## src/rtl/qs_fetch.sv

```systemverilog
// qs_fetch: instruction fetch with opcode predecode and a 2-entry output buffer.
module qs_fetch #(
    parameter int PC_W = 8,
    parameter int INST_W = 16,
    parameter logic [PC_W-1:0] RESET_PC = '0
) (
    input  logic              clk,
    input  logic              arst_n,
    input  logic              start,
    input  logic              resume,
    input  logic              redirect_vld,
    input  logic [PC_W-1:0]   redirect_pc,
    output logic              imem_en,
    output logic [PC_W-1:0]   imem_addr,
    input  logic [INST_W-1:0] imem_rdata,
    output logic              inst_vld,
    output logic [INST_W-1:0] inst,
    output logic [PC_W-1:0]   inst_pc,
    input  logic              inst_rdy,
    output logic              halted
);
    typedef enum logic [1:0] {IDLE, RUN, WAIT_BR, HALT} state_t;
    state_t state_q, state_d;
    logic [PC_W-1:0] pc_q, pc_d, ipc_q;
    logic inflight_q, kill_q, kill_d, rd_q, wr;
    logic [1:0] count_q, count_d;
    logic [INST_W-1:0] bi_q [2];
    logic [PC_W-1:0] bp_q [2];
    logic pop, redir, ret, stop_br, stop_wt, stop;
    logic [3:0] op;
    logic [2:0] credit;

    assign op = imem_rdata[INST_W-1 -: 4];
    assign pop = inst_vld & inst_rdy;
    assign wr = rd_q ^ count_q[0];
    assign inst_vld = count_q != 2'd0;
    assign inst = bi_q[rd_q];
    assign inst_pc = bp_q[rd_q];
    assign imem_addr = pc_q;
    assign halted = (state_q == IDLE) | (state_q == HALT);

    always_comb begin
        redir = redirect_vld & (state_q != IDLE);
        ret = inflight_q & ~kill_q & ~redir;
        stop_br = ret & ((op == 4'b0001) | (op == 4'b1100));
        stop_wt = ret & (op == 4'b1111) & ~imem_rdata[INST_W-5];
        stop = (state_q == RUN) & (stop_br | stop_wt);
        // reads in flight count as occupied slots so the buffer cannot overflow
        credit = 3'(count_q) + 3'(inflight_q) - 3'(pop);
        imem_en = (state_q == RUN) & ~redirect_vld & (credit < 3'd2);
        kill_d = imem_en & stop;
        state_d = state_q;
        if (redir) state_d = RUN;
        else if (state_q == IDLE && start) state_d = RUN;
        else if (state_q == HALT && resume) state_d = RUN;
        else if (stop) state_d = stop_br ? WAIT_BR : HALT;
        // on a stop the PC rewinds to the word after the stopping one, ready for resume
        pc_d = redir ? redirect_pc : stop ? ipc_q + PC_W'(1) : imem_en ? pc_q + PC_W'(1) : pc_q;
        count_d = redir ? 2'd0 : count_q - 2'(pop) + 2'(ret);
    end

    always_ff @(posedge clk or negedge arst_n) begin
        if (!arst_n) begin
            state_q <= IDLE;
            pc_q <= RESET_PC;
            ipc_q <= '0;
            inflight_q <= 1'b0;
            kill_q <= 1'b0;
            count_q <= 2'd0;
            rd_q <= 1'b0;
            bi_q[0] <= '0;
            bi_q[1] <= '0;
            bp_q[0] <= '0;
            bp_q[1] <= '0;
        end else begin
            state_q <= state_d;
            pc_q <= pc_d;
            ipc_q <= pc_q;
            inflight_q <= imem_en;
            kill_q <= kill_d;
            count_q <= count_d;
            rd_q <= rd_q ^ pop;
            if (ret) begin
                bi_q[wr] <= imem_rdata;
                bp_q[wr] <= ipc_q;
            end
        end
    end
endmodule

```

## config.mk

```make
export PLATFORM = asap7
export DESIGN_NAME = qs_fetch
export DESIGN_NICKNAME = d
export VERILOG_FILES = /design/src/rtl/qs_fetch.sv
export SDC_FILE = /design/constraint.sdc
export NUM_CORES = 1
export LEC_CHECK = 0
export BUFFER_PORTS_ARGS = -buffer_cell BUFx2_ASAP7_75t_R
export CAP_MARGIN = 20
export CORE_ASPECT_RATIO = 0.7
export CORE_UTILIZATION = 29
export CORNER = TC
export CTS_CLUSTER_SIZE = 25
export DETAILED_ROUTE_END_ITERATION = 7
export PLACE_DENSITY = 0.56
export SYNTH_ARGS = -nofsm -noshare
export SYNTH_HDL_FRONTEND = slang
export SYNTH_SLANG_ARGS = --single-unit
```

## constraint.sdc

```tcl
# times in ps, capacitances in fF
create_clock -name clk -period 377 [get_ports clk]
set_clock_uncertainty 5 [all_clocks]
set_input_delay 18.85 -clock clk [delete_from_list [all_inputs] [get_ports clk]]
set_output_delay 18.85 -clock clk [all_outputs]
set_load 0.5 [all_outputs]
```

==> summary.md, run 1 <==
| Metric | Value |
|---|---|
| Outcome | `complete, no violations` |
| Max-slew violations | `0` |
| Rel. slew slack | `30.03%` |
| # nets final | `619` |
| Final period util | `87.79%` |
| R2r startpoint | `inflight_q$_DFF_PN0_` |
| Sequential area share after synthesis | `48.62%` |
| Number of synthesized register bits | `71` |
| Cells after Synth | `387` |
| CTS tree | `done` |
| Worst Setup SP | `inflight_q$_DFF_PN0_` |
| Unrepaired setup endpoints after global routing | `no` |
| Total vias in the final route | `4100` |
| Number of CTS-inserted buffers | `9` |
| Most used flip-flop cell after synthesis | `DFFASRHQNx1` |
| Synthesized area per cell | `0.1430 µm²` |
| M3 wire length | `521 µm` |
| Die width | `18.51 µm` |
| CTS sink count | `71` |
| Type of the worst setup path | `flop to flop` |
| Leak | `48.96 nW` |
| Reg-to-Reg End | `imem_addr[3]$_DFFE_PN0P_` |
| Initial Util | `29.64%` |
| DIE HEIGHT | `13.56 µm` |
| WL final | `1187 µm` |
| First-pass GRT wire length | `1890 µm` |
| P&R area growth vs syn | `28.71%` |
| Final hold slack | `3.811 ps` |
| Peak VDD IR | `7666 µV` |
| Fin Setup TNS | `0 ps` |
| Async SR Flop Fraction | `100.0%` |
| Reg2Reg Setup Slack | `46 ps` |
| Input/output buffers | `64` |
| Share of cells above drive strength 1 | `43.10%` |
| Worst skew pair latency | `65 ps` |
| Clk root buf | `BUFx4` |
| CTS clk-pin slew, worst paths | `24 ps` |
| Io pins | `65` |
| Final Hold Fails | `0` |
| Min Tclk post-route | `331.0 ps` |
| CP max stage cell | `DFFASRHQNx1` |
| Ant diodes | `0` |
| CP peak stage delay | `67 ps` |
| R2R cell count | `7` |
| Avg WL per Cell | `1.751 µm` |
| Slew at the pin closest to its max-slew limit | `223.9 ps` |
| Detail Placement HPWL | `827.1 µm` |
| YS warnings | `1` |
| Drt first-iter violations | `75` |
| H-Tree Depth | `3` |
| Number of remaining DRC errors | `0` |
| Vias per cell | `6.047` |
| Gr usage total | `5.991%` |
| Cell area after layout | `71.25 µm²` |
| Tot Pwr | `0.001018 W` |
| Vias in the first global route | `3878` |
| CP Capture Type | `flop` |
| Max-cap violations | `0` |
| Synthesized area | `55.36 µm²` |
| Pin count of the biggest net entering global routing | `50` |
| WL M2 | `539 µm` |
| Gpl congestion | `0.5403` |
| CP Launch Type | `flop` |
| Netlist cell types | `30` |
| Filler cells | `977` |
| Cell Rows | `42` |
| Hold Path Class | `input pin to flop` |
| Clock buffer depth | `2` |
| Final Core Density | `38.15%` |
| Critical path arrival | `372 ps` |
| DR pass1 iterations | `3` |
| Crit-path cells | `INVx1 > AND4x1 > OA21x2 > AO21x1 > BUFx3 > OAI21x1 > OAI22x1` |
| # Post-CTS Setup Buffers | `0` |
| Die area | `251.0 µm²` |
| Cell Area, Placed | `64.46 µm²` |
| Final setup viols | `0` |
| Crit path required time | `418 ps` |
| FMAX | `3.021 GHz` |
| Pwr Density | `14280 nW/µm²` |
| Routed Antenna Nets | `0` |
| M4 wire length | `98 µm` |
| Grt ovf | `0` |
| Post-CTS Resized | `0` |
| Setup crit end | `imem_addr[3]$_DFFE_PN0P_` |
| Placeable Area | `186.8 µm²` |
| Critical path fanouts, max | `15` |
## routing by layer
metal	part of all wire (%)	vias to the layer above	track usage, %
M6	0	0	0
M1	-	1589	-
M3	44	194	10.63
M7	0	-	0
M4	8.3	40	2.430
M2	45	2277	14.89
M5	2.4	0	1.538
## worst min path at each step
stage | start | end | slack (ps) | cells after the start
5_1_grt | imem_rdata[1] | bi_q[17]$_DFFE_PN0P_ | 0.3 | 4
6_report | imem_rdata[1] | bi_q[17]$_DFFE_PN0P_ | 4 | 4
2_1_floorplan | arst_n | bi_q[0]$_DFFE_PN0P_ | -7 | 0
4_1_cts | imem_rdata[8] | bi_q[8]$_DFFE_PN0P_ | 0.03 | 4
3_5_place_dp | imem_rdata[0] | bi_q[16]$_DFFE_PN0P_ | 40 | 2
3_3_place_gp | imem_rdata[3] | bi_q[19]$_DFFE_PN0P_ | 40 | 2
## sequential cells by signal, summed over array words and instances, names as in the netlist
| signal | cells |
|---|---|
| inflight_q | 1 |
| bi_q | 32 |
| kill_q | 1 |
| bp_q | 16 |
| ipc_q | 8 |
| rd_q | 1 |
| imem_addr | 8 |
| state_q | 2 |
| count_q | 2 |
## worst max-delay path, delay by kind of cell (launching register included)
kind | cells | cell delay [ps]
AOI/OAI and AO/OA | 4 | 126
and+or+nand+nor | 1 | 48
buffers and inverters | 2 | 64
DFF | 1 | 67
## cell usage after synthesis, types with 3 or more instances
library cell | n | share of area, %
OA211x2 | 3 | 0.63
OA21x2 | 42 | 7.7
OAI21x1 | 6 | 1.3
NOR2x1 | 21 | 3.3
AND4x1 | 6 | 1.1
OAI22x1 | 3 | 0.79
AOI21x1 | 12 | 2.5
XOR2x2 | 3 | 0.87
OR2x2 | 3 | 0.47
AO21x1 | 47 | 7.4
NAND2x1 | 43 | 6.8
AND2x2 | 32 | 5.1
XNOR2x2 | 8 | 2.3
DFFASRHQNx1 | 71 | 49
BUFx2 | 20 | 2.6
INVx1 | 40 | 3.2
OR3x1 | 11 | 1.7
## through the flow
step           cells  setup slack (ps)
2_1_floorplan    457             75.91
3_3_place_gp     590             50.17
3_5_place_dp     590             44.40
4_1_cts          669             46.31
5_1_grt          678             35.09
6_report         678             46.01
## placed cells by master (no fill, tap or decap), types with 3 or more instances in the layout
| cell type | count |
|---|---|
| TIEHIx1 | 71 |
| BUFx2 | 137 |
| AOI21x1 | 12 |
| OR2x2 | 3 |
| OR3x1 | 11 |
| OA211x2 | 3 |
| BUFx3 | 8 |
| NOR2x1 | 21 |
| DFFASRHQNx1 | 71 |
| XNOR2x2 | 8 |
| OA21x2 | 42 |
| OAI22x1 | 3 |
| XOR2x2 | 3 |
| NAND2x1 | 43 |
| AND2x2 | 32 |
| BUFx4 | 9 |
| AO21x1 | 47 |
| INVx1 | 40 |
| AND4x1 | 6 |
| OAI21x1 | 6 |
## final cells by class
cell class,count,area (µm²),share of cell area (%)
Clock buffer,10,0.9914,1.391
Sequential cell,71,26.91,37.77
Multi-Input combinational cell,251,24.73,34.70
Tie cell,71,3.106,4.358
Clock inverter,6,0.5540,0.7776
Timing Repair Buffer,145,10.76,15.10
Tap cell,84,2.449,3.438
Inverter,40,1.750,2.455
## power by group
group | leakage (nW) | switching [W] | internal [W]
registers | 12.5 | 0.0000649 | 0.000339
logic | 34.6 | 0.000203 | 0.000269
clock network | 1.81 | 0.0000872 | 0.0000541
total | 49.0 | 0.000355 | 0.000662
## timing repair
item,4_1_cts,5_1_grt
setup endpoints to repair,0,0
hold buffers,63,9
endpoints found under the hold margin,89,9
## cell families after synthesis
kind of cell | Yosys count | share of synthesized area, %
simple gates | 122 | 19.78
compound gates | 117 | 21.39
flops | 71 | 48.62
buf+inv | 64 | 6.637
xor+xnor | 12 | 3.503
other cells | 1 | 0.07901
(Power assumes the default switching activity.)
==> inputs of run 2 (changes only) <==
--- a/config.mk
+++ b/config.mk
@@ -5,6 +5,7 @@
 export SDC_FILE = /design/constraint.sdc
 export NUM_CORES = 1
 export LEC_CHECK = 0
+export ABC_AREA = 1
 export BUFFER_PORTS_ARGS = -buffer_cell BUFx2_ASAP7_75t_R
 export CAP_MARGIN = 20
 export CORE_ASPECT_RATIO = 0.7
==> run 2 against run 1 <==
  * First-iteration DRC count shrank 33%
  * Global-route usage shrank 0.16 points
  * Sequential power grew 4%
  * Non-clock buffer count shrank 14
  * Final cell count grew 2.8%
  * Count of clock-buffer cells in the layout grew 5
  * Critical path depth grew 3
  * Sequential share of layout area shrank 1.3 points
  * Critical endpoint is now imem_addr[5]$_DFFE_PN0P_
  * Final area grew 3.5%
  * Via count grew 1.9%
==> summary.md, run 2 <==
| Metric | Value |
|---|---|
| WL final | `1215 µm` |
| Type of the worst setup path | `flop to flop` |
| Total vias in the final route | `4179` |
| Unrepaired setup endpoints after global routing | `no` |
| YS warnings | `1` |
| Critical path arrival | `375 ps` |
| Pwr Density | `16050 nW/µm²` |
| Most used flip-flop cell after synthesis | `DFFASRHQNx1` |
| Final Hold Fails | `0` |
| Min Tclk post-route | `333.3 ps` |
| Max-slew violations | `0` |
| Leak | `47.91 nW` |
| Vias in the first global route | `4073` |
| Ant diodes | `0` |
| Crit-path cells | `NOR2x1 > AND2x2 > OAI21x1 > BUFx3 > NAND2x1 > OAI21x1 > NAND2x1 > OR3x1 > AOI21x1 > OAI21x1` |
| Post-synth top area cell | `DFFASRHQNx1` |
| Netlist cell types | `30` |
| Die width | `18.89 µm` |
| Gr usage total | `5.834%` |
| H-Tree Depth | `3` |
| Placeable Area | `195.6 µm²` |
| Slew at the pin closest to its max-slew limit | `165.9 ps` |
| Synthesized area per cell | `0.1400 µm²` |
| Commonest cells after routing, fill and taps aside | `BUFx2, DFFASRHQNx1, TIEHIx1` |
| Most area-consuming cells after synthesis | `DFFASRHQNx1, AO21x1, NAND2x1, NOR2x1, OA21x2` |
| Final period util | `88.41%` |
| Critical path fanouts, max | `9` |
| CP Capture Type | `flop` |
| Top-count cell post-synth | `DFFASRHQNx1` |
| Pin count of the biggest net entering global routing | `72` |
| FMAX | `3.000 GHz` |
| Worst Setup SP | `inflight_q$_DFF_PN0_` |
| Rel. slew slack | `48.15%` |
| DR pass1 iterations | `4` |
| CP peak stage delay | `74 ps` |
| CP max stage cell | `DFFASRHQNx1` |
| Final setup viols | `0` |
| Crit path required time | `419 ps` |
| R2R cell count | `10` |
| Area share of the largest cell type after synthesis | `46.45%` |
| Worst skew pair latency | `64 ps` |
| Synthesized area | `57.94 µm²` |
| Area occupied by multi-input gates | `26.87 µm²` |
| Routed Antenna Nets | `0` |
| Die area | `261.2 µm²` |
| Peak VDD IR | `4161 µV` |
| Grt ovf | `0` |
| R2r startpoint | `inflight_q$_DFF_PN0_` |
| Clock buffer depth | `2` |
| CTS sink count | `71` |
| Share of cells above drive strength 1 | `32.73%` |
| Number of remaining DRC errors | `0` |
| DIE HEIGHT | `13.83 µm` |
| Biggest register | `bi_q` |
| Detail Placement HPWL | `843.5 µm` |
| Sequential area share after synthesis | `46.45%` |
| CP Launch Type | `flop` |
| FF/Latch Area | `26.91 µm²` |
| Largest register FFs | `32` |
| Number of CTS-inserted buffers | `9` |
| Final Core Density | `37.69%` |
| P&R area growth vs syn | `27.25%` |
| Cells after Synth | `414` |
| CTS tree | `done` |
| Cell mode on critical path | `OAI21x1` |
| # Post-CTS Setup Buffers | `0` |
| Biggest registers after layout | `bi_q (32), bp_q (16)` |
| Fin Setup TNS | `0 ps` |
| Io pins | `65` |
| Avg WL per Cell | `1.743 µm` |
| First-pass GRT wire length | `1966 µm` |
| Max-cap violations | `0` |
| Initial Util | `29.62%` |
| Input/output buffers | `64` |
| CTS clk-pin slew, worst paths | `22 ps` |
| Filler cells | `993` |
| Post-synth top cells | `DFFASRHQNx1, AO21x1, NAND2x1` |
| Number of synthesized register bits | `71` |
| # nets final | `636` |
| Drt first-iter violations | `50` |
| Cell Rows | `43` |
| Outcome | `complete, no violations` |
| Vias per cell | `5.996` |
| Gpl congestion | `0.5304` |
| Commonest non-fill, non-tap cell in the layout | `BUFx2` |
| Async SR Flop Fraction | `100.0%` |
| Hold Path Class | `input pin to async pin` |
| Clk root buf | `BUFx4` |
==> run 2: power breakdown <==
part | switching [W] | internal (W) | leakage [nW]
registers | 0.0000646 | 0.000357 | 12.5
logic | 0.000308 | 0.000286 | 33.0
clock network | 0.0000775 | 0.0000909 | 2.45
total | 0.000450 | 0.000733 | 47.9
==> run 2: path summary, 6_finish.rpt <==
kind / to / slack [ps]
max in group asynchronous: bp_q[13]$_DFFE_PN0P_ / 311
max: imem_addr[5]$_DFFE_PN0P_ / 44
max reg2reg: imem_addr[5]$_DFFE_PN0P_ / 44
min reg2reg: imem_addr[2]$_DFFE_PN0P_ / 53
min: bi_q[7]$_DFFE_PN0P_ / 1
min in group clk: imem_addr[4]$_DFFE_PN0P_ / 3
==> run 2: cell type report <==
class                      count  share of cell area (%)
tie                           71                   4.212
multi-input combinational    267                   36.44
clock inverter                 1                 0.09887
inverter                      55                   3.381
sequential                    71                   36.50
tap                           86                   3.401
clock buffer                  15                   2.511
timing repair buffer         131                   13.45
==> run 2: layer usage <==
layer	vias up	track usage, %	wire (µm)
M1	1625	-	-
M5	0	1.357	32
M3	187	11.30	577
M4	44	2.389	84
M2	2323	13.49	520
M7	-	0	0
M6	0	0	0
==> run 2: what timing repair did <==
| item | 4_1_cts | 5_1_grt |
|---|---|---|
| gates resized for setup | 0 | 0 |
| hold buffers | 54 | 0 |
| endpoints found under the setup margin | 0 | 0 |
| hold endpoints to repair | 115 | 0 |
==> run 2: cell families (layout without fill, tap and decap cells) <==
| family | Yosys count | count (layout) | synth area share [%] |
|---|---|---|---|
| xor gates and xnor gates | 7 | 7 | 1.963 |
| and+or+nand+nor | 147 | 147 | 24.81 |
| AOI/OAI and AO/OA | 113 | 113 | 19.60 |
| other | 1 | 71 | 0.07549 |
| DFF | 71 | 71 | 46.45 |
| buffers and inverters | 75 | 202 | 7.096 |
==> run 2: metrics by stage <==
stage	hold slack, ps	cells	cell area (µm²)	setup WS (ps)	power [W]
after floorplan	-7.313	484	61.00	44.63	0.0008786
after global placement	40.96	627	67.87	51.74	0.001013
after detailed placement	41.27	627	67.87	43.51	0.001018
after CTS	0.6515	697	73.73	44.42	0.001198
after global routing	0.6868	697	73.73	31.12	0.001239
final	1.169	697	73.73	43.68	0.001184
==> run 2: critical path, delay by kind of cell (launching register included) <==
family	cells	cell delay, ps
and+or+nand+nor	5	119
AOI/OAI and AO/OA	4	76
buffers and inverters	1	40
DFF	1	74
==> inputs of run 3 (changes only) <==
--- a/config.mk
+++ b/config.mk
@@ -14,6 +14,7 @@
 export CTS_CLUSTER_SIZE = 25
 export DETAILED_ROUTE_END_ITERATION = 7
 export PLACE_DENSITY = 0.56
+export REMOVE_ABC_BUFFERS = 1
 export SYNTH_ARGS = -nofsm -noshare
 export SYNTH_HDL_FRONTEND = slang
 export SYNTH_SLANG_ARGS = --single-unit
==> run 3 against run 2 <==
  * Non-clock buffer count increased by 5
  * Global-route usage is essentially flat
  * Sequential power about the same
  * Sequential cell count unchanged
  * Highest routed layer unchanged
  * Via count decreased by 0.84%
  * Critical path depth is 2 higher
  * First-iteration DRC count is 30% higher
  * Core utilization grew 0.13 points
  * Sequential share of layout area shrank 0.12 points
  * Final area increased by 0.34%
  * Combinational power fell by 1%
  * Total power shrank 0.54%
  * Largest power group unchanged
==> summary.md, run 3 (synthesis gave the netlist of run 2 again) <==
| Metric | Value |
|---|---|
| CP Launch Type | `flop` |
| Io pins | `65` |
| Fin Setup TNS | `0 ps` |
| FMAX | `3.018 GHz` |
| DR pass1 iterations | `3` |
| R2r startpoint | `state_q[1]$_DFFE_PN0P_` |
| Pwr Density | `15910 nW/µm²` |
| Unrepaired setup endpoints after global routing | `no` |
| Final period util | `87.89%` |
| # nets final | `641` |
| Pin count of the biggest net entering global routing | `50` |
| Setup ws final | `45.64 ps` |
| Gr usage total | `5.811%` |
| Grt ovf | `0` |
| CTS clk-pin slew, worst paths | `21 ps` |
| Reg2Reg Setup Slack | `46 ps` |
| R2R cell count | `12` |
| Crit path required time | `419 ps` |
| Reg-to-Reg End | `imem_addr[5]$_DFFE_PN0P_` |
| Critical path fanouts, max | `9` |
| Clock buffer depth | `2` |
| CTS tree | `done` |
| Avg WL per Cell | `1.688 µm` |
| First-pass GRT wire length | `1936 µm` |
| Slew at the pin closest to its max-slew limit | `150.7 ps` |
| Initial Util | `29.62%` |
| Gpl congestion | `0.5041` |
| Tot Pwr | `0.001177 W` |
| Vias in the first global route | `3948` |
| P&R area growth vs syn | `27.68%` |
| Detail Placement HPWL | `844.3 µm` |
| Max-cap violations | `0` |
| CP Capture Type | `flop` |
| Rel. slew slack | `52.91%` |
| Number of remaining DRC errors | `0` |
| Total vias in the final route | `4144` |
| Input/output buffers | `64` |
| Share of cells above drive strength 1 | `33.28%` |
| Outcome | `complete, no violations` |
| Max-slew violations | `0` |
| Cells on Worst Hold Path | `4` |
| Drt first-iter violations | `65` |
| Filler cells | `1002` |
| CTS sink count | `71` |
| Die width | `18.89 µm` |
| H-Tree Depth | `3` |
| Final setup viols | `0` |
| Biggest registers after layout | `bi_q (32), bp_q (16)` |
| Final Hold Fails | `0` |
| Peak VDD IR | `5064 µV` |
| Routed Antenna Nets | `0` |
| Critical path arrival | `373 ps` |
| Ant diodes | `0` |
| Launch point of the worst hold path | `start` |
| Commonest non-fill, non-tap cell in the layout | `BUFx2` |
| Number of CTS-inserted buffers | `9` |
| Worst slack, placed | `43.02 ps` |
| Final Non-Filler Cells | `702` |
| Final hold slack | `3.694 ps` |
| Vias per cell | `5.903` |
| Commonest cells after routing, fill and taps aside | `BUFx2, DFFASRHQNx1, TIEHIx1` |
| Dpl cells | `627` |
| Min Tclk post-route | `331.4 ps` |
| Leak | `47.97 nW` |
| Worst skew pair latency | `64 ps` |
| Hold EP | `state_q[1]$_DFFE_PN0P_` |
| WL final | `1185 µm` |
| Hold Path Class | `input pin to flop` |
| Type of the worst setup path | `flop to flop` |
| Post-CTS Resized | `0` |
| Die area | `261.2 µm²` |
| Biggest register | `bi_q` |
| Placeable Area | `195.6 µm²` |
| Clk root buf | `BUFx4` |
| DIE HEIGHT | `13.83 µm` |
| Largest register FFs | `32` |
| Cell Rows | `43` |
-- run 3: worst max-delay path, cell delays in order (launching register included) --
cell and delay, ps:
DFFASRHQNx1 71, INVx3 17, NOR3x2 16, AND2x2 27, OAI21x1 20, BUFx3 42, NAND2x1 18, NAND2x2 22
INVx2 13, NAND2x1 17, OR3x1 21, AOI21x1 11, OAI21x1 14
-- run 3: where the power goes --
group	total, W	internal [W]	switching [W]
logic	0.000588	0.000285	0.000304
registers	0.000422	0.000357	0.0000656
clock network	0.000167	0.0000909	0.0000756
-- run 3: metal layers --
| metal | vias up | global-route usage [%] | wire length [µm] |
|---|---|---|---|
| M7 | - | 0 | 0 |
| M1 | 1634 | - | - |
| M5 | 0 | 1.546 | 41 |
| M3 | 178 | 10.75 | 544 |
| M4 | 48 | 2.567 | 84 |
| M2 | 2284 | 13.69 | 515 |
| M6 | 0 | 0 | 0 |
-- run 3: repair_timing --
| action | in CTS | in global routing |
|---|---|---|
| setup buffers | 0 | 0 |
| hold buffers | 58 | 1 |
| endpoints found under the hold margin | 75 | 1 |
-- run 3: worst max-delay path by stage --
stage	from	endpoint	slack (ps)
floorplan	rd_q$_DFF_PN0_	bi_q[0]$_DFFE_PN0P_	-190
global placement	state_q[1]$_DFFE_PN0P_	imem_addr[5]$_DFFE_PN0P_	50
detailed placement	state_q[1]$_DFFE_PN0P_	imem_addr[5]$_DFFE_PN0P_	43
CTS	state_q[1]$_DFFE_PN0P_	imem_addr[5]$_DFFE_PN0P_	46
global route	count_q[0]$_DFF_PN0_	imem_addr[1]$_DFFE_PN0P_	34
finish	state_q[1]$_DFFE_PN0P_	imem_addr[5]$_DFFE_PN0P_	46
-- run 3: cell type report --
| class | instances | area, µm² | area share, % |
|---|---|---|---|
| repair buffers | 136 | 10.16 | 13.74 |
| tie cells | 71 | 3.106 | 4.198 |
| inverters | 55 | 2.493 | 3.370 |
| well taps | 86 | 2.508 | 3.390 |
| flip-flops and latches | 71 | 26.91 | 36.38 |
| clock inverters | 1 | 0.07290 | 0.09854 |
| clock buffers | 15 | 1.852 | 2.503 |
| multi-input cells | 267 | 26.87 | 36.32 |
-- run 3: stage by stage --
stage / util, % / cell area, µm²
2_1_floorplan: - / 59.38
3_3_place_gp: 34.64 / 67.75
3_5_place_dp: 34.64 / 67.75
4_1_cts: 37.78 / 73.91
5_1_grt: 37.82 / 73.98
6_report: 37.82 / 73.98
